**config.mk**
```make
export PLATFORM = ihp-sg13g2
export DESIGN_NAME = v7_filter_ctrl
export DESIGN_NICKNAME = d
export VERILOG_FILES = /design/src/rtl/v7_filter_ctrl.sv
export SDC_FILE = /design/constraint.sdc
export NUM_CORES = 1
export LEC_CHECK = 0
export BUFFER_PORTS_ARGS = -buffer_cell sg13g2_buf_2
export CAP_MARGIN = 10
export CORE_MARGIN = 24
export CORE_UTILIZATION = 55
export CTS_CLUSTER_SIZE = 7
export DETAILED_ROUTE_END_ITERATION = 6
export GPL_ROUTABILITY_DRIVEN = 0
export HOLD_SLACK_MARGIN = 0.08
export PLACE_DENSITY = 0.9
export SLEW_MARGIN = 20
export SYNTH_ARGS = -nofsm -noshare
export SYNTH_HDL_FRONTEND = slang
export SYNTH_SLANG_ARGS = --single-unit
```
**constraint.sdc**
```tcl
create_clock -name clk -period 2.66 [get_ports clk]
set_input_delay 0.532 -clock clk [delete_from_list [all_inputs] [get_ports clk]]
set_output_delay 0.532 -clock clk [all_outputs]
set_load 0.05 [all_outputs]
```
**src/rtl/v7_filter_ctrl.sv**
```systemverilog
// -----------------------------------------------------------------------------
// v7_filter_ctrl
//   Event sequencer for the v7 trapezoidal filter. Arms on a signed threshold
//   crossing of the filter output, waits out the rise time, max-holds the
//   flat-top over a short window and hands {amplitude, timestamp, flags}
//   downstream on a valid/ready port. After every event (or abort) the filter
//   is held in reset for a fixed number of cycles to flush its accumulators.
//
// Ports
//   clk            in   system clock, rising edge
//   reset          in   asynchronous, active-low reset
//   enable         in   1 = run, 0 = hold filter cleared
//   cfg_threshold  in   signed trigger level, sampled every cycle
//   filter_data    in   signed filter output
//   filt_reset     out  active-low reset to the filter (0 = clear)
//   ev_valid       out  event word valid
//   ev_ready       in   downstream accepts when ev_valid & ev_ready
//   ev_amp         out  peak amplitude over the window (negative clamps to 0)
//   ev_time        out  timestamp of the trigger edge
//   ev_sat         out  peak equals the largest positive filter value
//   drop_cnt       out  events lost because the output register was full
//   glitch_cnt     out  triggers aborted during the rise time
//   busy           out  sequencer is neither idle nor armed
// -----------------------------------------------------------------------------
module v7_filter_ctrl #(
   parameter int unsigned SIZE_FILTER_DATA = 16,
   parameter int unsigned PEAK_DELAY       = 12,
   parameter int unsigned PEAK_WIN         = 4,
   parameter int unsigned FLUSH_CYCLES     = 18,
   parameter int unsigned TS_WIDTH         = 32,
   parameter int unsigned CNT_WIDTH        = 16
) (
   input  logic                        clk,
   input  logic                        reset,
   input  logic                        enable,
   input  logic [SIZE_FILTER_DATA-1:0] cfg_threshold,
   input  logic [SIZE_FILTER_DATA-1:0] filter_data,
   output logic                        filt_reset,
   output logic                        ev_valid,
   input  logic                        ev_ready,
   output logic [SIZE_FILTER_DATA-1:0] ev_amp,
   output logic [TS_WIDTH-1:0]         ev_time,
   output logic                        ev_sat,
   output logic [CNT_WIDTH-1:0]        drop_cnt,
   output logic [CNT_WIDTH-1:0]        glitch_cnt,
   output logic                        busy
);

   // One shared phase counter serves rise delay, peak window and flush.
   localparam int unsigned CNT_MAX =
      (PEAK_DELAY > PEAK_WIN)
         ? ((PEAK_DELAY > FLUSH_CYCLES) ? PEAK_DELAY : FLUSH_CYCLES)
         : ((PEAK_WIN   > FLUSH_CYCLES) ? PEAK_WIN   : FLUSH_CYCLES);
   localparam int unsigned PH_W = (CNT_MAX > 1) ? $clog2(CNT_MAX) : 1;

   localparam logic [PH_W-1:0] C_DELAY = PH_W'(PEAK_DELAY - 1);
   localparam logic [PH_W-1:0] C_WIN   = PH_W'(PEAK_WIN - 1);
   localparam logic [PH_W-1:0] C_FLUSH = PH_W'(FLUSH_CYCLES - 1);

   // Largest positive value the filter can produce; a peak here means clipping.
   localparam logic [SIZE_FILTER_DATA-1:0] C_SAT = {1'b0, {(SIZE_FILTER_DATA-1){1'b1}}};

   typedef enum logic [2:0] {
      S_IDLE,
      S_ARMED,
      S_RISE,
      S_PEAK,
      S_EMIT,
      S_FLUSH
   } state_t;

   state_t                      r_state;
   state_t                      w_state_nxt;
   logic [PH_W-1:0]             r_cnt;
   logic [PH_W-1:0]             w_cnt_nxt;
   logic [SIZE_FILTER_DATA-1:0] r_max;
   logic [SIZE_FILTER_DATA-1:0] w_max_nxt;
   logic [TS_WIDTH-1:0]         r_ts;
   logic [TS_WIDTH-1:0]         r_trig_ts;
   logic                        w_trig_ld;
   logic                        w_glitch;
   logic                        w_emit;
   logic                        w_above;
   logic                        w_new_max;
   logic                        w_slot_free;

   logic                        r_filt_reset;
   logic                        r_ev_valid;
   logic [SIZE_FILTER_DATA-1:0] r_ev_amp;
   logic [TS_WIDTH-1:0]         r_ev_time;
   logic                        r_ev_sat;
   logic [CNT_WIDTH-1:0]        r_drop_cnt;
   logic [CNT_WIDTH-1:0]        r_glitch_cnt;

   assign w_above     = $signed(filter_data) > $signed(cfg_threshold);
   assign w_new_max   = $signed(filter_data) > $signed(r_max);
   assign w_slot_free = !r_ev_valid || ev_ready;

   // ---------------------------------------------------------------- state
   always_ff @(posedge clk or negedge reset) begin
      if (!reset) begin
         r_state <= S_IDLE;
      end else begin
         r_state <= w_state_nxt;
      end
   end

   // --------------------------------------------------- next state / control
   always_comb begin
      w_state_nxt = r_state;
      w_cnt_nxt   = r_cnt;
      w_max_nxt   = r_max;
      w_trig_ld   = 1'b0;
      w_glitch    = 1'b0;
      w_emit      = 1'b0;
      case (r_state)
         S_IDLE: begin
            if (enable) begin
               w_state_nxt = S_ARMED;
            end
         end
         S_ARMED: begin
            // Disable wins over a simultaneous trigger: no event, no count.
            if (!enable) begin
               w_state_nxt = S_FLUSH;
               w_cnt_nxt   = C_FLUSH;
            end else if (w_above) begin
               w_state_nxt = S_RISE;
               w_cnt_nxt   = C_DELAY;
               w_trig_ld   = 1'b1;
            end
         end
         S_RISE: begin
            if (!enable) begin
               w_state_nxt = S_FLUSH;
               w_cnt_nxt   = C_FLUSH;
            end else if (!w_above) begin
               w_state_nxt = S_ARMED;
               w_glitch    = 1'b1;
            end else if (r_cnt == '0) begin
               // Last rise sample opens the peak window.
               w_state_nxt = S_PEAK;
               w_cnt_nxt   = C_WIN;
               w_max_nxt   = filter_data;
            end else begin
               w_cnt_nxt = r_cnt - 1'b1;
            end
         end
         S_PEAK: begin
            if (!enable) begin
               w_state_nxt = S_FLUSH;
               w_cnt_nxt   = C_FLUSH;
            end else if (r_cnt == '0) begin
               // Window already holds PEAK_WIN samples including the entry one,
               // so the closing cycle does not fold in another sample.
               w_state_nxt = S_EMIT;
            end else begin
               w_cnt_nxt = r_cnt - 1'b1;
               if (w_new_max) begin
                  w_max_nxt = filter_data;
               end
            end
         end
         S_EMIT: begin
            w_emit      = 1'b1;
            w_state_nxt = S_FLUSH;
            w_cnt_nxt   = C_FLUSH;
         end
         S_FLUSH: begin
            if (r_cnt == '0) begin
               w_state_nxt = enable ? S_ARMED : S_IDLE;
            end else begin
               w_cnt_nxt = r_cnt - 1'b1;
            end
         end
         default: begin
            w_state_nxt = S_IDLE;
         end
      endcase
   end

   // -------------------------------------------------------------- datapath
   always_ff @(posedge clk or negedge reset) begin
      if (!reset) begin
         r_cnt        <= '0;
         r_max        <= '0;
         r_ts         <= '0;
         r_trig_ts    <= '0;
         r_filt_reset <= 1'b0;
      end else begin
         r_cnt <= w_cnt_nxt;
         r_max <= w_max_nxt;
         r_ts  <= r_ts + 1'b1;
         if (w_trig_ld) begin
            r_trig_ts <= r_ts;
         end
         // Registered from the next state so the filter reset tracks the
         // IDLE/FLUSH residency exactly, without a cycle of lag.
         r_filt_reset <= (w_state_nxt != S_IDLE) && (w_state_nxt != S_FLUSH);
      end
   end

   // -------------------------------------------------- output event register
   always_ff @(posedge clk or negedge reset) begin
      if (!reset) begin
         r_ev_valid <= 1'b0;
         r_ev_amp   <= '0;
         r_ev_time  <= '0;
         r_ev_sat   <= 1'b0;
         r_drop_cnt <= '0;
      end else begin
         if (w_emit && w_slot_free) begin
            r_ev_valid <= 1'b1;
            r_ev_amp   <= r_max[SIZE_FILTER_DATA-1] ? '0 : r_max;
            r_ev_time  <= r_trig_ts;
            r_ev_sat   <= (r_max == C_SAT);
         end else if (r_ev_valid && ev_ready) begin
            r_ev_valid <= 1'b0;
         end
         if (w_emit && !w_slot_free && (r_drop_cnt != '1)) begin
            r_drop_cnt <= r_drop_cnt + 1'b1;
         end
      end
   end

   always_ff @(posedge clk or negedge reset) begin
      if (!reset) begin
         r_glitch_cnt <= '0;
      end else if (w_glitch && (r_glitch_cnt != '1)) begin
         r_glitch_cnt <= r_glitch_cnt + 1'b1;
      end
   end

   assign filt_reset = r_filt_reset;
   assign ev_valid   = r_ev_valid;
   assign ev_amp     = r_ev_amp;
   assign ev_time    = r_ev_time;
   assign ev_sat     = r_ev_sat;
   assign drop_cnt   = r_drop_cnt;
   assign glitch_cnt = r_glitch_cnt;
   assign busy       = (r_state != S_IDLE) && (r_state != S_ARMED);

endmodule

```
**ihp-sg13g2_excerpts/config.mk**
```make
# From ihp-sg13g2/config.mk (excerpt)
# A value set with ?= is a default, which the design's own settings replace.
export DONT_USE_CELLS += \
sg13g2_lgcp_1 \
sg13g2_sighold \
sg13g2_slgcp_1 \
sg13g2_dfrbp_2
export MIN_ROUTING_LAYER    ?= Metal2
export MAX_ROUTING_LAYER    ?= Metal5
```
**ihp-sg13g2_excerpts/tech.lef**
```lef
# From ihp-sg13g2/lef/sg13g2_tech.lef (excerpt)
LAYER Metal2
  TYPE ROUTING ;
  DIRECTION VERTICAL ;
  PITCH 0.48 ;
  WIDTH 0.20 ;
END Metal2
LAYER Metal3
  TYPE ROUTING ;
  DIRECTION HORIZONTAL ;
  PITCH 0.42 ;
  WIDTH 0.20 ;
END Metal3
LAYER Metal4
  TYPE ROUTING ;
  DIRECTION VERTICAL ;
  PITCH 0.48 ;
  WIDTH 0.20 ;
END Metal4
LAYER Metal5
  TYPE ROUTING ;
  DIRECTION HORIZONTAL ;
  PITCH 0.42 ;
  WIDTH 0.20 ;
END Metal5
# From ihp-sg13g2/lef/sg13g2_stdcell.lef (excerpt)
SITE CoreSite
  CLASS CORE ;
  SIZE 0.48 BY 3.78 ;
END CoreSite
```
**ihp-sg13g2_excerpts/setRC.tcl**
```tcl
# From ihp-sg13g2/setRC.tcl (excerpt)
# Resistance in kohm and capacitance in pF, per um of wire. Final timing uses extracted values instead.
set_layer_rc -layer Metal2 -resistance 2.53519E-03 -capacitance 1.69121E-04
set_layer_rc -layer Metal3 -resistance 1.54329E-03 -capacitance 1.82832E-04
set_layer_rc -layer Metal4 -resistance 6.31424E-04 -capacitance 1.66454E-04
set_layer_rc -layer Metal5 -resistance 6.84051E-04 -capacitance 8.57431E-05
set_wire_rc -signal -resistance 2.07259E-03 -capacitance 1.73072E-04
set_wire_rc -clock -resistance 2.48603E-03 -capacitance 1.44812E-04
```
**ihp-sg13g2_excerpts/cells.lib**
```liberty
/* Parts of the Liberty data used for synthesis and timing (excerpt, values as in the source).
   Cells: for some kinds of gate, the type with the most total area after synthesis of the first
   run. Some cells of the worst setup path after synthesis of the first run are included. Some of
   that path's arcs have their delay table, in full. Everything else is left out. */
/* ihp-sg13g2/lib/sg13g2_stdcell_typ_1p20V_25C.lib */
library (sg13g2_stdcell_typ_1p20V_25C) {
  delay_model : table_lookup;
  capacitive_load_unit (1,pf);
  leakage_power_unit : "1pW";
  time_unit : "1ns";
  voltage_unit : "1V";
  nom_temperature : 25;
  nom_voltage : 1.2;
  operating_conditions (sg13g2_stdcell_typ_1p20V_25C) {
    process : 1;
    temperature : 25;
    voltage : 1.2;
  }
  lu_table_template (TIMING_DELAY_7x7ds1) {
    variable_1 : input_net_transition;
    variable_2 : total_output_net_capacitance;
  }
  cell (sg13g2_buf_2) {
    area : 9.072;
    pin (X) {
      direction : "output";
      function : "A";
      timing () {
        related_pin : "A";
        timing_sense : positive_unate;
        timing_type : combinational;
        cell_fall (TIMING_DELAY_7x7ds1) {
          index_1 ("0.0186, 0.0966, 0.174, 0.3294, 0.6408, 1.263, 2.5074");
          index_2 ("0.001, 0.0468, 0.078, 0.1296, 0.216, 0.36, 0.6");
          values ( \
            "0.0610477, 0.122568, 0.157706, 0.215185, 0.311077, 0.470558, 0.736255", \
            "0.0973287, 0.160149, 0.195372, 0.252816, 0.348678, 0.508213, 0.773823", \
            "0.121182, 0.185907, 0.221283, 0.278717, 0.374545, 0.533945, 0.799671", \
            "0.154834, 0.224317, 0.259635, 0.317004, 0.4127, 0.572011, 0.837483", \
            "0.200369, 0.278554, 0.314848, 0.371552, 0.466412, 0.625818, 0.890958", \
            "0.25536, 0.348347, 0.386094, 0.442896, 0.537948, 0.696205, 0.961124", \
            "0.323575, 0.436744, 0.478766, 0.539276, 0.635419, 0.794093, 1.05872" \
          );
        }
      }
    }
    pin (A) {
      direction : "input";
      capacitance : 0.00261926;
      rise_capacitance : 0.002663;
      fall_capacitance : 0.00257552;
    }
  }
  cell (sg13g2_dfrbpq_1) {
    area : 48.9888;
    cell_leakage_power : 510.516;
    pin (Q) {
      direction : "output";
      function : "IQ";
    }
    pin (CLK) {
      direction : "input";
      capacitance : 0.00276968;
      rise_capacitance : 0.00296935;
      fall_capacitance : 0.00253673;
    }
    pin (D) {
      direction : "input";
      capacitance : 0.00141962;
      rise_capacitance : 0.00140953;
      fall_capacitance : 0.00142972;
    }
    pin (RESET_B) {
      direction : "input";
      capacitance : 0.00508666;
      rise_capacitance : 0.00509659;
      fall_capacitance : 0.00507838;
    }
    ff (IQ,IQN) {
      clear : "RESET_B'";
      clocked_on : "CLK";
      next_state : "D";
    }
  }
  cell (sg13g2_mux2_1) {
    area : 18.144;
    cell_leakage_power : 246.339;
    pin (X) {
      direction : "output";
      function : "(!S*A0)+(S*A1)";
    }
    pin (A0) {
      direction : "input";
      capacitance : 0.00278055;
      rise_capacitance : 0.00282301;
      fall_capacitance : 0.00273808;
    }
    pin (A1) {
      direction : "input";
      capacitance : 0.00288461;
      rise_capacitance : 0.0029269;
      fall_capacitance : 0.00284232;
    }
    pin (S) {
      direction : "input";
      capacitance : 0.00505031;
      rise_capacitance : 0.00509659;
      fall_capacitance : 0.00500403;
    }
  }
  cell (sg13g2_nand2_1) {
    area : 7.2576;
    cell_leakage_power : 81.2456;
    pin (Y) {
      direction : "output";
      function : "!(A*B)";
    }
    pin (A) {
      direction : "input";
      capacitance : 0.00288593;
      rise_capacitance : 0.00292764;
      fall_capacitance : 0.00284422;
    }
    pin (B) {
      direction : "input";
      capacitance : 0.00297812;
      rise_capacitance : 0.00309603;
      fall_capacitance : 0.0028602;
    }
  }
  cell (sg13g2_nor4_1) {
    area : 10.8864;
    pin (Y) {
      direction : "output";
      function : "!(A+B+C+D)";
      timing () {
        related_pin : "D";
        timing_sense : negative_unate;
        timing_type : combinational;
        cell_rise (TIMING_DELAY_7x7ds1) {
          index_1 ("0.0186, 0.0966, 0.174, 0.3294, 0.6408, 1.263, 2.5074");
          index_2 ("0.001, 0.0234, 0.039, 0.0648, 0.108, 0.18, 0.3");
          values ( \
            "0.0712824, 0.340684, 0.524092, 0.827121, 1.33399, 2.17858, 3.58569", \
            "0.0957404, 0.36616, 0.550425, 0.854404, 1.36177, 2.2068, 3.61504", \
            "0.114737, 0.393262, 0.577371, 0.881373, 1.38924, 2.23396, 3.64324", \
            "0.142229, 0.450934, 0.636209, 0.939482, 1.44672, 2.29249, 3.70033", \
            "0.181979, 0.553765, 0.752806, 1.06226, 1.56895, 2.41377, 3.82111", \
            "0.239627, 0.705366, 0.941185, 1.28362, 1.81035, 2.65385, 4.05714", \
            "0.326447, 0.919395, 1.21411, 1.62979, 2.23262, 3.13332, 4.55137" \
          );
        }
      }
    }
    pin (A) {
      direction : "input";
      capacitance : 0.00298675;
      rise_capacitance : 0.0029524;
      fall_capacitance : 0.00302109;
    }
    pin (B) {
      direction : "input";
      capacitance : 0.003003;
      rise_capacitance : 0.00299387;
      fall_capacitance : 0.00301212;
    }
    pin (C) {
      direction : "input";
      capacitance : 0.00297233;
      rise_capacitance : 0.00298617;
      fall_capacitance : 0.00295848;
    }
    pin (D) {
      direction : "input";
      capacitance : 0.00283259;
      rise_capacitance : 0.00292446;
      fall_capacitance : 0.00274073;
    }
  }
  cell (sg13g2_o21ai_1) {
    area : 9.072;
    cell_leakage_power : 126.64;
    pin (Y) {
      direction : "output";
      function : "!((A1+A2)*B1)";
    }
    pin (A1) {
      direction : "input";
      capacitance : 0.00337155;
      rise_capacitance : 0.00346418;
      fall_capacitance : 0.00327892;
    }
    pin (A2) {
      direction : "input";
      capacitance : 0.0033406;
      rise_capacitance : 0.00352754;
      fall_capacitance : 0.00315366;
    }
    pin (B1) {
      direction : "input";
      capacitance : 0.00320963;
      rise_capacitance : 0.00329962;
      fall_capacitance : 0.00311964;
    }
  }
  cell (sg13g2_xnor2_1) {
    area : 14.5152;
    cell_leakage_power : 194.767;
    pin (Y) {
      direction : "output";
      function : "!(A^B)";
    }
    pin (A) {
      direction : "input";
      capacitance : 0.00562179;
      rise_capacitance : 0.00565498;
      fall_capacitance : 0.0055886;
    }
    pin (B) {
      direction : "input";
      capacitance : 0.00508831;
      rise_capacitance : 0.00510961;
      fall_capacitance : 0.00506701;
    }
  }
}
```
# Cells and area after synthesis of the first run, for the excerpt's cell types
# synth_cell_usage
cell_type	n	area_um2
dfrbpq_1	170	8328.1
mux2_1	84	1524.1
xnor2_1	52	754.8
nand2_1	56	406.4
o21ai_1	36	326.6
buf_2	11	99.8
nor4_1	5	54.4
other types (26)	302	3047.9
total	716	14542.1

# Cell delays on the worst setup path before layout of the first run
# Ideal clock, no wire load.
# synth_launch
kind	input port to flip-flop
port_arrival_ns	0.5320
# synth_arcs
cell_type	pins	edges	input_transition_ns	fanout	load_pF	cell_delay_ns
buf_2	A -> X	fall -> fall	0.0000	6	0.0199	0.0777
nor2b_1	B_N -> Y	fall -> fall	0.0427	2	0.0054	0.0798
or4_1	A -> X	fall -> fall	0.0313	1	0.0027	0.1974
nor4_1	D -> Y	fall -> rise	0.0413	1	0.0031	0.1038
nand4_1	B -> Y	rise -> fall	0.1168	1	0.0026	0.1151
buf_2	A -> X	fall -> fall	0.0964	9	0.0253	0.1306
a221oi_1	A2 -> Y	fall -> rise	0.0525	1	0.0023	0.1434
buf_1	A -> X	rise -> rise	0.0993	5	0.0151	0.1255
buf_2	A -> X	rise -> rise	0.0724	10	0.0331	0.1316
nand3_1	C -> Y	rise -> fall	0.0784	1	0.0051	0.1022
xnor2_1	B -> Y	fall -> fall	0.1075	1	0.0014	0.1087
# synth_path_end
arrival_time_ns	1.8476
required_ns	2.5299
slack_ns	0.6823

==> results of run 1 <==
==> power by group through the flow <==
| stage | Clock, µW | Sequential (µW) | Combinational (µW) |
|---|---|---|---|
| after floorplan | 0 | 4400 | 837 |
| after global placement | 0 | 4230 | 1380 |
| after detailed placement | 0 | 4240 | 1410 |
| after CTS | 2630 | 4220 | 1420 |
| after global routing | 2750 | 4260 | 1520 |
| final | 2590 | 4210 | 1410 |
==> critical path: stages <==
cell      delay [ns]
buf_2           0.08
xnor2_1         0.11
nand3_1         0.11
nor4_1          0.30
nand4_1         0.27
a221oi_1        0.52
buf_1           0.21
nand4_1         0.16
xnor2_1         0.12
==> layer usage <==
layer / global-route usage / wire (µm) / vias up
Metal1: - / - / 2969
Metal5: 0 / 0 / -
Metal3: 0.121 / 11100 / 98
Metal2: 0.184 / 13300 / 2522
Metal4: 0.000491 / 442 / 0
==> metrics by stage <==
stage                util  worst slack [ns]  area, µm²
global placement    0.605             0.259      15600
CTS                 0.666             0.504      17100
finish              0.666             0.496      17100
floorplan               -             0.682      14500
global route        0.666             0.269      17100
detailed placement  0.605             0.160      15600
==> how the worst max path moves through the flow <==
stage,to,slack [ns],depth (start not counted)
after global placement,glitch_cnt[7]$_DFFE_PN0P_,0.26,9
after CTS,glitch_cnt[3]$_DFFE_PN0P_,0.50,9
after detailed placement,glitch_cnt[3]$_DFFE_PN0P_,0.16,9
final,glitch_cnt[3]$_DFFE_PN0P_,0.50,9
after floorplan,glitch_cnt[2]$_DFFE_PN0P_,0.68,11
after global routing,glitch_cnt[3]$_DFFE_PN0P_,0.27,9
==> logic make-up (layout without fill, tap and decap cells) <==
group                  Yosys count  count (layout)  share of synthesized area
AND/OR/NAND/NOR                242             242                      0.155
flip-flops                     170             170                      0.573
multiplexers                    85              85                      0.106
AO/OA/AOI/OAI                   78              78                     0.0560
XOR/XNOR                        71              71                     0.0709
buffers and inverters           69             252                     0.0392
other                            1               1                   0.000499
==> final cells by class <==
| type | instances | area, µm² | area share |
|---|---|---|---|
| flip-flops and latches | 170 | 8330 | 0.486 |
| multi-input cells | 476 | 5640 | 0.329 |
| clock buffers | 49 | 1500 | 0.0877 |
| repair buffers | 168 | 1480 | 0.0861 |
| inverters | 25 | 136 | 0.00794 |
| clock inverters | 10 | 54.4 | 0.00317 |
| tie cells | 1 | 7.26 | 0.000423 |
==> state kept, by name, indices dropped and copies added, names as in the netlist, 3 cells and up <==
register and flops:
r_max 16, ev_time 32, r_cnt 5, glitch_cnt 16, r_ts 32, ev_amp 15
drop_cnt 16, r_trig_ts 32, r_state 3
==> synth_stat cells, drive strengths merged, types with 13 or more instances <==
| master | number | area (µm²) |
|---|---|---|
| xor2 | 19 | 276 |
| xnor2 | 52 | 755 |
| and2 | 13 | 118 |
| o21ai | 36 | 327 |
| nand2 | 56 | 406 |
| nor2b | 22 | 200 |
| dfrbpq | 170 | 8330 |
| nand3 | 31 | 281 |
| inv | 25 | 136 |
| nor2 | 16 | 116 |
| a21oi | 13 | 118 |
| buf | 44 | 434 |
| mux2 | 85 | 1540 |
| nand4 | 25 | 272 |
| nand2b | 35 | 318 |
==> results.json, run 1 <==
{
  "grt_max_degree": 17,
  "dp_cells": 840,
  "via_per_inst": 6.22,
  "drv_slew": 0,
  "p_leak_uw": 0.673,
  "cp-start-kind": "input port",
  "drc_errors": 0,
  "finalHoldViolCount": 0,
  "ys_ff_latch": 170,
  "cts_max_level": 5,
  "ios": 120,
  "rsz0062_at_grt": "false",
  "cp_data_required_time_ns": 2.90,
  "whs_ns": 0.280,
  "worst_pin_slew_ns": 0.522,
  "finClkSkew_ns": 0.0160,
  "ys_types": 33,
  "die_y_um": 211,
  "r2r-start": "r_ts[0]$_DFF_PN0_",
  "synthCells": 716,
  "cp_max_fo": 8,
  "dp_hpwl_um": 18900,
  "violations": "fanout limit",
  "hold_path_depth": 2,
  "num_rows": 42,
  "syn_avg_cell_area_um2": 20.3,
  "die-area_mm2": 0.0444,
  "tns_ns": 0,
  "gr-total-overflow": 0,
  "dr.pass1.iters": 4,
  "cp-end-kind": "flop",
  "fillers": 1140,
  "cts_resized": 0,
  "grtUsageTotal": 0.0746,
  "finalSetupViolCount": 0,
  "cts_sinks": 170,
  "initial_core_util": 0.565,
  "tapcell.inserted": 0,
  "holdPathEnd": "ev_amp[5]$_DFFE_PN0P_",
  "fmax_mhz": 462,
  "power.switching_uw": 1840,
  "synth_area_mm2": 0.0145,
  "worst_r2r_endpoint": "r_ts[31]$_DFF_PN0_",
  "cp-startpoint": "filter_data[13]",
  "timing.slew.headroom": 0.792,
  "layout_common_cells": "dfrbpq_1 (170), buf_2 (124), mux2_1 (84)",
  "combPwrFrac": 0.171,
  "insertion_delay_ns": 0.38,
  "critPathKind": "in2reg",
  "finalCriticalPeriod_ns": 2.16,
  "grt_pass1_wl_um": 38700,
  "antennaDiodeCount": 0,
  "die_w_um": 211,
  "clk_path_buf_depth": 3,
  "io_buffers": 118,
  "grt_pass1_vias": 5715,
  "regToRegSetupSlack_ns": 0.69,
  "root_buffer": "buf_8",
  "power_frac_seq": 0.513,
  "dr_total_vias": 5589,
  "finalCritPeriodShare": 0.814,
  "hold_buffers": 0,
  "hold_path_class": "reg2reg",
  "hold_path.startpoint": "ev_amp[5]$_DFFE_PN0P_",
  "drv_fanout": 1,
  "cts_buffers": 49,
  "post-cts-setup-buffers": 0,
  "ant_nets": 0,
  "drive_gt1_frac": 0.199,
  "powerDensity_mw_per_mm2": 479,
  "worst_ir_drop_vdd_mv": 11.1,
  "max-cap-violations": 0,
  "routed_wl_um": 24800,
  "wl_per_cell_um": 27.6,
  "finalNetCount": 927,
  "synth-seq-area-share": 0.573,
  "cts_tree": "done",
  "worst-r2r-cell-count": 8,
  "yosysWarnings": 1,
  "synth_nets": 752,
  "drtIter0Drc": 246,
  "clkPwrFrac": 0.316,
  "cts.clk_slew.worst_paths_ns": 0.02,
  "internal_power_uw": 6370,
  "syn2layout_area_growth_pct": 17.9,
  "final-instance-count-excl-fill": 899,
  "outcome": "complete, but fails checks",
  "total_power_uw": 8210,
  "p_sw_frac": 0.224,
  "layout.cells.most_common": "dfrbpq_1",
  "arrival_ns": 2.41,
  "synth-main-ff-cell": "dfrbpq_1",
  "grt_antenna_before_repair": 0,
  "core-area_mm2": 0.0258
}
(Power assumes the default switching activity.)
==> run 2, diff against run 1 <==
--- a/config.mk
+++ b/config.mk
@@ -5,6 +5,7 @@
 export SDC_FILE = /design/constraint.sdc
 export NUM_CORES = 1
 export LEC_CHECK = 0
+export ABC_AREA = 1
 export BUFFER_PORTS_ARGS = -buffer_cell sg13g2_buf_2
 export CAP_MARGIN = 10
 export CORE_MARGIN = 24
@@ -13,7 +14,7 @@
 export DETAILED_ROUTE_END_ITERATION = 6
 export GPL_ROUTABILITY_DRIVEN = 0
 export HOLD_SLACK_MARGIN = 0.08
-export PLACE_DENSITY = 0.9
+export PLACE_DENSITY = 0.91
 export SLEW_MARGIN = 20
 export SYNTH_ARGS = -nofsm -noshare
 export SYNTH_HDL_FRONTEND = slang
==> constraint.sdc (replaced) <==
create_clock -name clk -period 2.1 [get_ports clk]
set_input_delay 0.42 -clock clk [delete_from_list [all_inputs] [get_ports clk]]
set_output_delay 0.42 -clock clk [all_outputs]
set_load 0.05 [all_outputs]
==> run 2 against run 1 <==
Sequential share of layout area shrank 1.3 points. Flip-flop and latch count unchanged. Clock skew is 0.0031 ns lower. The flow finishes with violations (fanout limit, setup timing).
==> results.json, run 2 <==
{
  "routed_wl_um": 28500,
  "final-instance-count-excl-fill": 1091,
  "drc_errors": 0,
  "worst_pin_slew_ns": 0.244,
  "cp-end-kind": "flop",
  "cts_tree": "done",
  "num_rows": 41,
  "cts_sinks": 170,
  "dp_cells": 995,
  "dr.pass1.iters": 5,
  "die-area_mm2": 0.0432,
  "finalCritPeriodShare": 1.07,
  "cp-startpoint": "r_ts[0]$_DFF_PN0_",
  "outcome": "complete, but fails checks",
  "cts.clk_slew.worst_paths_ns": 0.03,
  "syn_avg_cell_area_um2": 17.3,
  "drive_gt1_frac": 0.200,
  "rsz0062_at_grt": "true",
  "max-cap-violations": 0,
  "synthTopCellsByArea": "dfrbpq_1 (59%), nand2_1 (6.0%), o21ai_1 (5.9%), xnor2_1 (4.3%), inv_1 (4.3%)",
  "grt_pass1_wl_um": 43100,
  "cts_max_level": 5,
  "ys_types": 28,
  "initial_core_util": 0.569,
  "critPathCapture": "r_ts[29]$_DFF_PN0_",
  "cp_data_required_time_ns": 2.34,
  "use_metal3": 0.126,
  "worst_ir_drop_vdd_mv": 11.1,
  "die_w_um": 208,
  "synth_top_area_share": 0.593,
  "violations": "fanout limit, setup timing",
  "synth_nets": 846,
  "post-route-worst-setup-slack_ns": -0.157,
  "worst_r2r_endpoint": "r_ts[29]$_DFF_PN0_",
  "metal2_usage": 0.225,
  "grtUsageTotal": 0.0856,
  "via_per_inst": 5.95,
  "insertion_delay_ns": 0.37,
  "root_buffer": "buf_8",
  "fmax_mhz": 443,
  "io_buffers": 118,
  "ys_ff_latch": 170,
  "synth-seq-area-share": 0.593,
  "fin_util": 0.715,
  "syn2layout_area_growth_pct": 25.7,
  "cts_buffers": 49,
  "grt_pass1_vias": 6368,
  "finalCriticalPeriod_ns": 2.26,
  "tapcell.inserted": 0,
  "antennaDiodeCount": 0,
  "clk_path_buf_depth": 3,
  "finalHoldViolCount": 0,
  "ant_nets": 0,
  "critPathKind": "reg2reg",
  "yosysWarnings": 1,
  "ios": 120,
  "gr-total-overflow": 0,
  "dr_total_vias": 6491,
  "regToRegSetupSlack_ns": -0.16,
  "finalNetCount": 1119,
  "total_power_uw": 11900,
  "arrival_ns": 2.50,
  "core-area_mm2": 0.0247,
  "timing.slew.headroom": 0.903,
  "grt_max_degree": 17,
  "use_metal4": 0.00185,
  "yosysTopAreaCell": "dfrbpq_1",
  "dp_hpwl_um": 20300,
  "grt_antenna_before_repair": 0,
  "drtIter0Drc": 418,
  "cp-start-kind": "flop",
  "grt.busiest_layer": "Metal2",
  "synth_area_mm2": 0.0140,
  "powerDensity_mw_per_mm2": 676,
  "drv_fanout": 1,
  "r2r-start": "r_ts[0]$_DFF_PN0_",
  "synth.most_common_cell": "dfrbpq_1",
  "wl_per_cell_um": 26.1,
  "synthCells": 810,
  "layout.cells.most_common": "dfrbpq_1",
  "tns_ns": -0.700,
  "die_y_um": 208,
  "synth-main-ff-cell": "dfrbpq_1",
  "cp_max_fo": 2,
  "p_leak_uw": 0.580,
  "finalSetupViolCount": 6,
  "drv_slew": 0,
  "worst-r2r-cell-count": 16,
  "hold_path_class": "in2reg",
  "netlist_top_cells_count": "dfrbpq_1 (170), nand2_1 (116), inv_1 (110)",
  "finClkSkew_ns": 0.0130,
  "layout_common_cells": "dfrbpq_1 (165), buf_2 (128), inv_1 (117)"
}
[run 2: cell types whose count changed after synthesis, moves of 11 or more]
cell,delta
a21oi_1,+17
buf_2,-11
inv_1,+85
mux2_1,-56
nand2_1,+60
nand2b_1,-32
nand3_1,-11
nor2_1,+65
o21ai_1,+56
xor2_1,-12
[run 2: what timing repair did]
action                     4_1_cts  5_1_grt
hold endpoints to repair         0        0
pin swaps                        4       12
gates resized for setup          3       19
setup endpoints to repair        4       38
setup buffers                   24       15
hold buffers                     0        0
[run 2: kinds of logic (layout without fill, tap and decap cells)]
| logic type | count (synthesis) | after routing | share of synthesized area |
|---|---|---|---|
| buffers and inverters | 134 | 415 | 0.0550 |
| multiplexers | 28 | 28 | 0.0362 |
| other | 1 | 1 | 0.000517 |
| AND/OR/NAND/NOR | 288 | 288 | 0.171 |
| AO/OA/AOI/OAI | 140 | 140 | 0.0939 |
| flip-flops | 170 | 170 | 0.593 |
| XOR/XNOR | 49 | 49 | 0.0506 |
[run 2: power breakdown]
| group | switching, µW | internal, µW | total, µW |
|---|---|---|---|
| combinational | 1760 | 917 | 2670 |
| sequential | 378 | 5550 | 5930 |
| clock | 1050 | 2270 | 3320 |
[run 2: worst max-delay path, cell delays in order (launching register included)]
cell      delay [ns]
dfrbpq_2        0.19
nand2_2         0.06
nor3_2          0.11
nand4_1         0.16
nor3_2          0.14
nand4_1         0.10
buf_2           0.11
nor3_2          0.14
nand4_1         0.19
nor3_2          0.13
nand3_1         0.14
nor3_2          0.10
nand3_1         0.13
buf_2           0.11
buf_1           0.09
nor4_1          0.16
a21oi_1         0.08
[run 2: through the flow]
step / setup WS, ns / hold slack, ns / area [µm²]
floorplan: 0.00848 / 0.260 / 14000
global placement: 0.0464 / 0.274 / 15800
detailed placement: -0.0474 / 0.276 / 15800
CTS: 0.000516 / 0.256 / 17500
global route: -0.330 / 0.269 / 17700
finish: -0.157 / 0.272 / 17700
[run 2: layout make-up]
cell class | instances | area, µm²
clock buffers | 49 | 1500
flip-flops and latches | 170 | 8340
repair buffers | 245 | 2160
multi-input cells | 505 | 4980
inverters | 111 | 611
fillers | 1036 | 7050
tie cells | 1 | 7.26
clock inverters | 10 | 54.4
[run 2: worst min path at each step]
stage	start	endpoint	slack, ns	depth (start not counted)
2_1_floorplan	r_ts[14]$_DFF_PN0_	r_ts[14]$_DFF_PN0_	0.26	1
3_3_place_gp	r_ts[19]$_DFF_PN0_	r_ts[19]$_DFF_PN0_	0.27	1
3_5_place_dp	r_ts[14]$_DFF_PN0_	r_ts[14]$_DFF_PN0_	0.28	1
4_1_cts	filter_data[15]	r_max[15]$_DFFE_PN0P_	0.26	3
5_1_grt	filter_data[9]	r_max[9]$_DFFE_PN0P_	0.27	3
6_report	filter_data[15]	r_max[15]$_DFFE_PN0P_	0.27	3
[run 2: per-layer routing]
layer	share of wire	wire length (µm)
Metal3	0.41	11600
Metal4	0.035	987
Metal5	0	0
Metal2	0.56	16000
==> run 3, diff against run 2 <==
--- a/config.mk
+++ b/config.mk
@@ -14,8 +14,8 @@
 export DETAILED_ROUTE_END_ITERATION = 6
 export GPL_ROUTABILITY_DRIVEN = 0
 export HOLD_SLACK_MARGIN = 0.08
-export PLACE_DENSITY = 0.91
-export SLEW_MARGIN = 20
+export PLACE_DENSITY = 0.8
+export SLEW_MARGIN = 15
 export SYNTH_ARGS = -nofsm -noshare
 export SYNTH_HDL_FRONTEND = slang
 export SYNTH_SLANG_ARGS = --single-unit
==> constraint.sdc (replaced) <==
create_clock -name clk -period 2.1 [get_ports clk]
set_input_delay 0.21 -clock clk [delete_from_list [all_inputs] [get_ports clk]]
set_output_delay 0.21 -clock clk [all_outputs]
set_load 0.05 [all_outputs]
==> run 3 against run 2 <==
The run ends with fanout limit unresolved. Worst setup slack improved by 0.22 ns. Power decreased by 0.65%. Final area decreased by 0.72%. Via count decreased by 5.2%. Worst hold slack got worse by 0.17 ns. Non-clock buffer count decreased by 19. Clock skew increased by 0.0066 ns. Clock power about the same. Critical endpoint is now r_ts[30]$_DFF_PN0_.
==> results.json, run 3 (synthesized netlist as in run 2, its figures left out) <==
{
  "outcome": "complete, but fails checks",
  "violations": "fanout limit",
  "gr-total-overflow": 0,
  "root_buffer": "buf_8",
  "power.switching_uw": 3130,
  "finalCriticalPeriod_ns": 2.04,
  "num_rows": 41,
  "max-cap-violations": 0,
  "io_buffers": 118,
  "cts.clk_slew.worst_paths_ns": 0.03,
  "p_leak_uw": 0.577,
  "clkPwrFrac": 0.279,
  "finClkSkew_ns": 0.0195,
  "drv_slew": 0,
  "drive_gt1_frac": 0.194,
  "dp_hpwl_um": 19400,
  "hold_path.startpoint": "filter_data[0]",
  "finalNetCount": 1100,
  "cts_sinks": 170,
  "worst_ir_drop_vdd_mv": 10.1,
  "die_y_um": 208,
  "antennaDiodeCount": 0,
  "finalCritPeriodShare": 0.972,
  "insertion_delay_ns": 0.38,
  "arrival_ns": 2.30,
  "wl_per_cell_um": 24.3,
  "drc_errors": 0,
  "post-route-worst-setup-slack_ns": 0.0585,
  "core-area_mm2": 0.0247,
  "final-instance-count-excl-fill": 1072,
  "clk_path_buf_depth": 3,
  "finalHoldViolCount": 0,
  "power_frac_seq": 0.499,
  "layout.cells.most_common": "dfrbpq_1",
  "critPathKind": "reg2reg",
  "p_sw_frac": 0.264,
  "die_w_um": 208,
  "cp-end-kind": "flop",
  "cp-start-kind": "flop",
  "drv_fanout": 1,
  "syn2layout_area_growth_pct": 24.8,
  "layout_common_cells": "dfrbpq_1 (166), buf_2 (130), inv_1 (117)",
  "drtIter0Drc": 382,
  "grt_pass1_wl_um": 40900,
  "cp-startpoint": "r_ts[0]$_DFF_PN0_",
  "powerDensity_mw_per_mm2": 676,
  "finalSetupViolCount": 0,
  "dr.pass1.iters": 4,
  "combPwrFrac": 0.223,
  "timing.slew.headroom": 0.893,
  "grt_antenna_before_repair": 0,
  "internal_power_uw": 8730,
  "hold_path_class": "in2reg",
  "r2r-start": "r_ts[0]$_DFF_PN0_",
  "ios": 120,
  "tapcell.inserted": 0,
  "dp_cells": 985,
  "via_per_inst": 5.74,
  "grt_max_degree": 17,
  "grt_pass1_vias": 6164,
  "cp_data_required_time_ns": 2.36,
  "pre_cts_slack_ns": 0.0283,
  "worst_pin_slew_ns": 0.269,
  "dr_total_vias": 6152,
  "cts_tree": "done",
  "fmax_mhz": 490,
  "cp_max_fo": 3,
  "routed_wl_um": 26100,
  "grtUsageTotal": 0.0815,
  "fin_util": 0.710,
  "die-area_mm2": 0.0432,
  "cts_buffers": 49,
  "rsz0062_at_grt": "true",
  "initial_core_util": 0.569,
  "cts_max_level": 5,
  "ant_nets": 0
}
## run 3: changes by cell type in the layout (fill, tap and decap cells not counted), sizes merged
cell,delta
buf,-34
dlygate4sd3,+15
## run 3: per-layer routing
layer	vias to the layer above	routed length [µm]	GRT usage
Metal5	-	0	0
Metal1	3292	-	-
Metal3	100	10800	0.122
Metal2	2760	14700	0.214
Metal4	0	614	0
## run 3: final timing paths
path | endpoint | slack (ns) | depth (start not counted)
worst min register to register | drop_cnt[14]$_DFFE_PN0P_ | 0.28 | 1
worst max register to register | r_ts[30]$_DFF_PN0_ | 0.06 | 16
worst max-delay path | r_ts[30]$_DFF_PN0_ | 0.06 | 16
worst min-delay path | r_max[0]$_DFFE_PN0P_ | 0.10 | 3
min in group asynchronous | r_ts[29]$_DFF_PN0_ | 0.46 | 2
max in group asynchronous | drop_cnt[1]$_DFFE_PN0P_ | 0.95 | 5
## run 3: final cells by class
cell class / instances / area, µm²
Clock buffer: 49 / 1500
Clock inverter: 10 / 54.4
Fill cell: 1089 / 7170
Inverter: 111 / 611
Multi-Input combinational cell: 505 / 4970
Sequential cell: 170 / 8340
Tie cell: 1 / 7.26
Timing Repair Buffer: 226 / 2040
## run 3: power groups by stage
| stage | logic, µW | clock network, µW | registers [µW] |
|---|---|---|---|
| after floorplan | 1110 | 0 | 6580 |
| after global placement | 2550 | 0 | 5930 |
| after detailed placement | 2600 | 0 | 5940 |
| after CTS | 2650 | 3340 | 5920 |
| after global routing | 2870 | 3480 | 6000 |
| final | 2640 | 3300 | 5910 |
## run 3: through the flow
stage                     setup TNS, ns  hold WS [ns]  total power (µW)  instance area, µm²
after floorplan                       0         0.260              7690               14000
after global placement                0         0.273              8480               15600
after global routing             -0.488         0.101             12300               17500
after detailed placement              0         0.276              8540               15600
final                                 0         0.103             11900               17500
after CTS                             0        0.0865             11900               17400
## run 3: worst max-delay path: stages (launching register included)
cell	delay (ns)
dfrbpq_2	0.19
nand2_2	0.06
nor3_2	0.08
nand4_1	0.15
nor3_2	0.11
nand4_1	0.15
nor3_2	0.11
nand4_1	0.16
nor3_2	0.11
nand3_1	0.14
nor3_2	0.10
nand3_1	0.16
buf_2	0.12
nor2_2	0.08
nand3_1	0.10
nand2_1	0.06
nand2_1	0.05
## run 3: timing repair
| item | 4_1_cts | 5_1_grt |
|---|---|---|
| pin swaps | 1 | 8 |
| hold buffers | 14 | 1 |
| endpoints found under the hold margin | 14 | 2 |
| gates resized for setup | 0 | 19 |
| setup buffers | 1 | 12 |
| setup endpoints to repair | 2 | 38 |
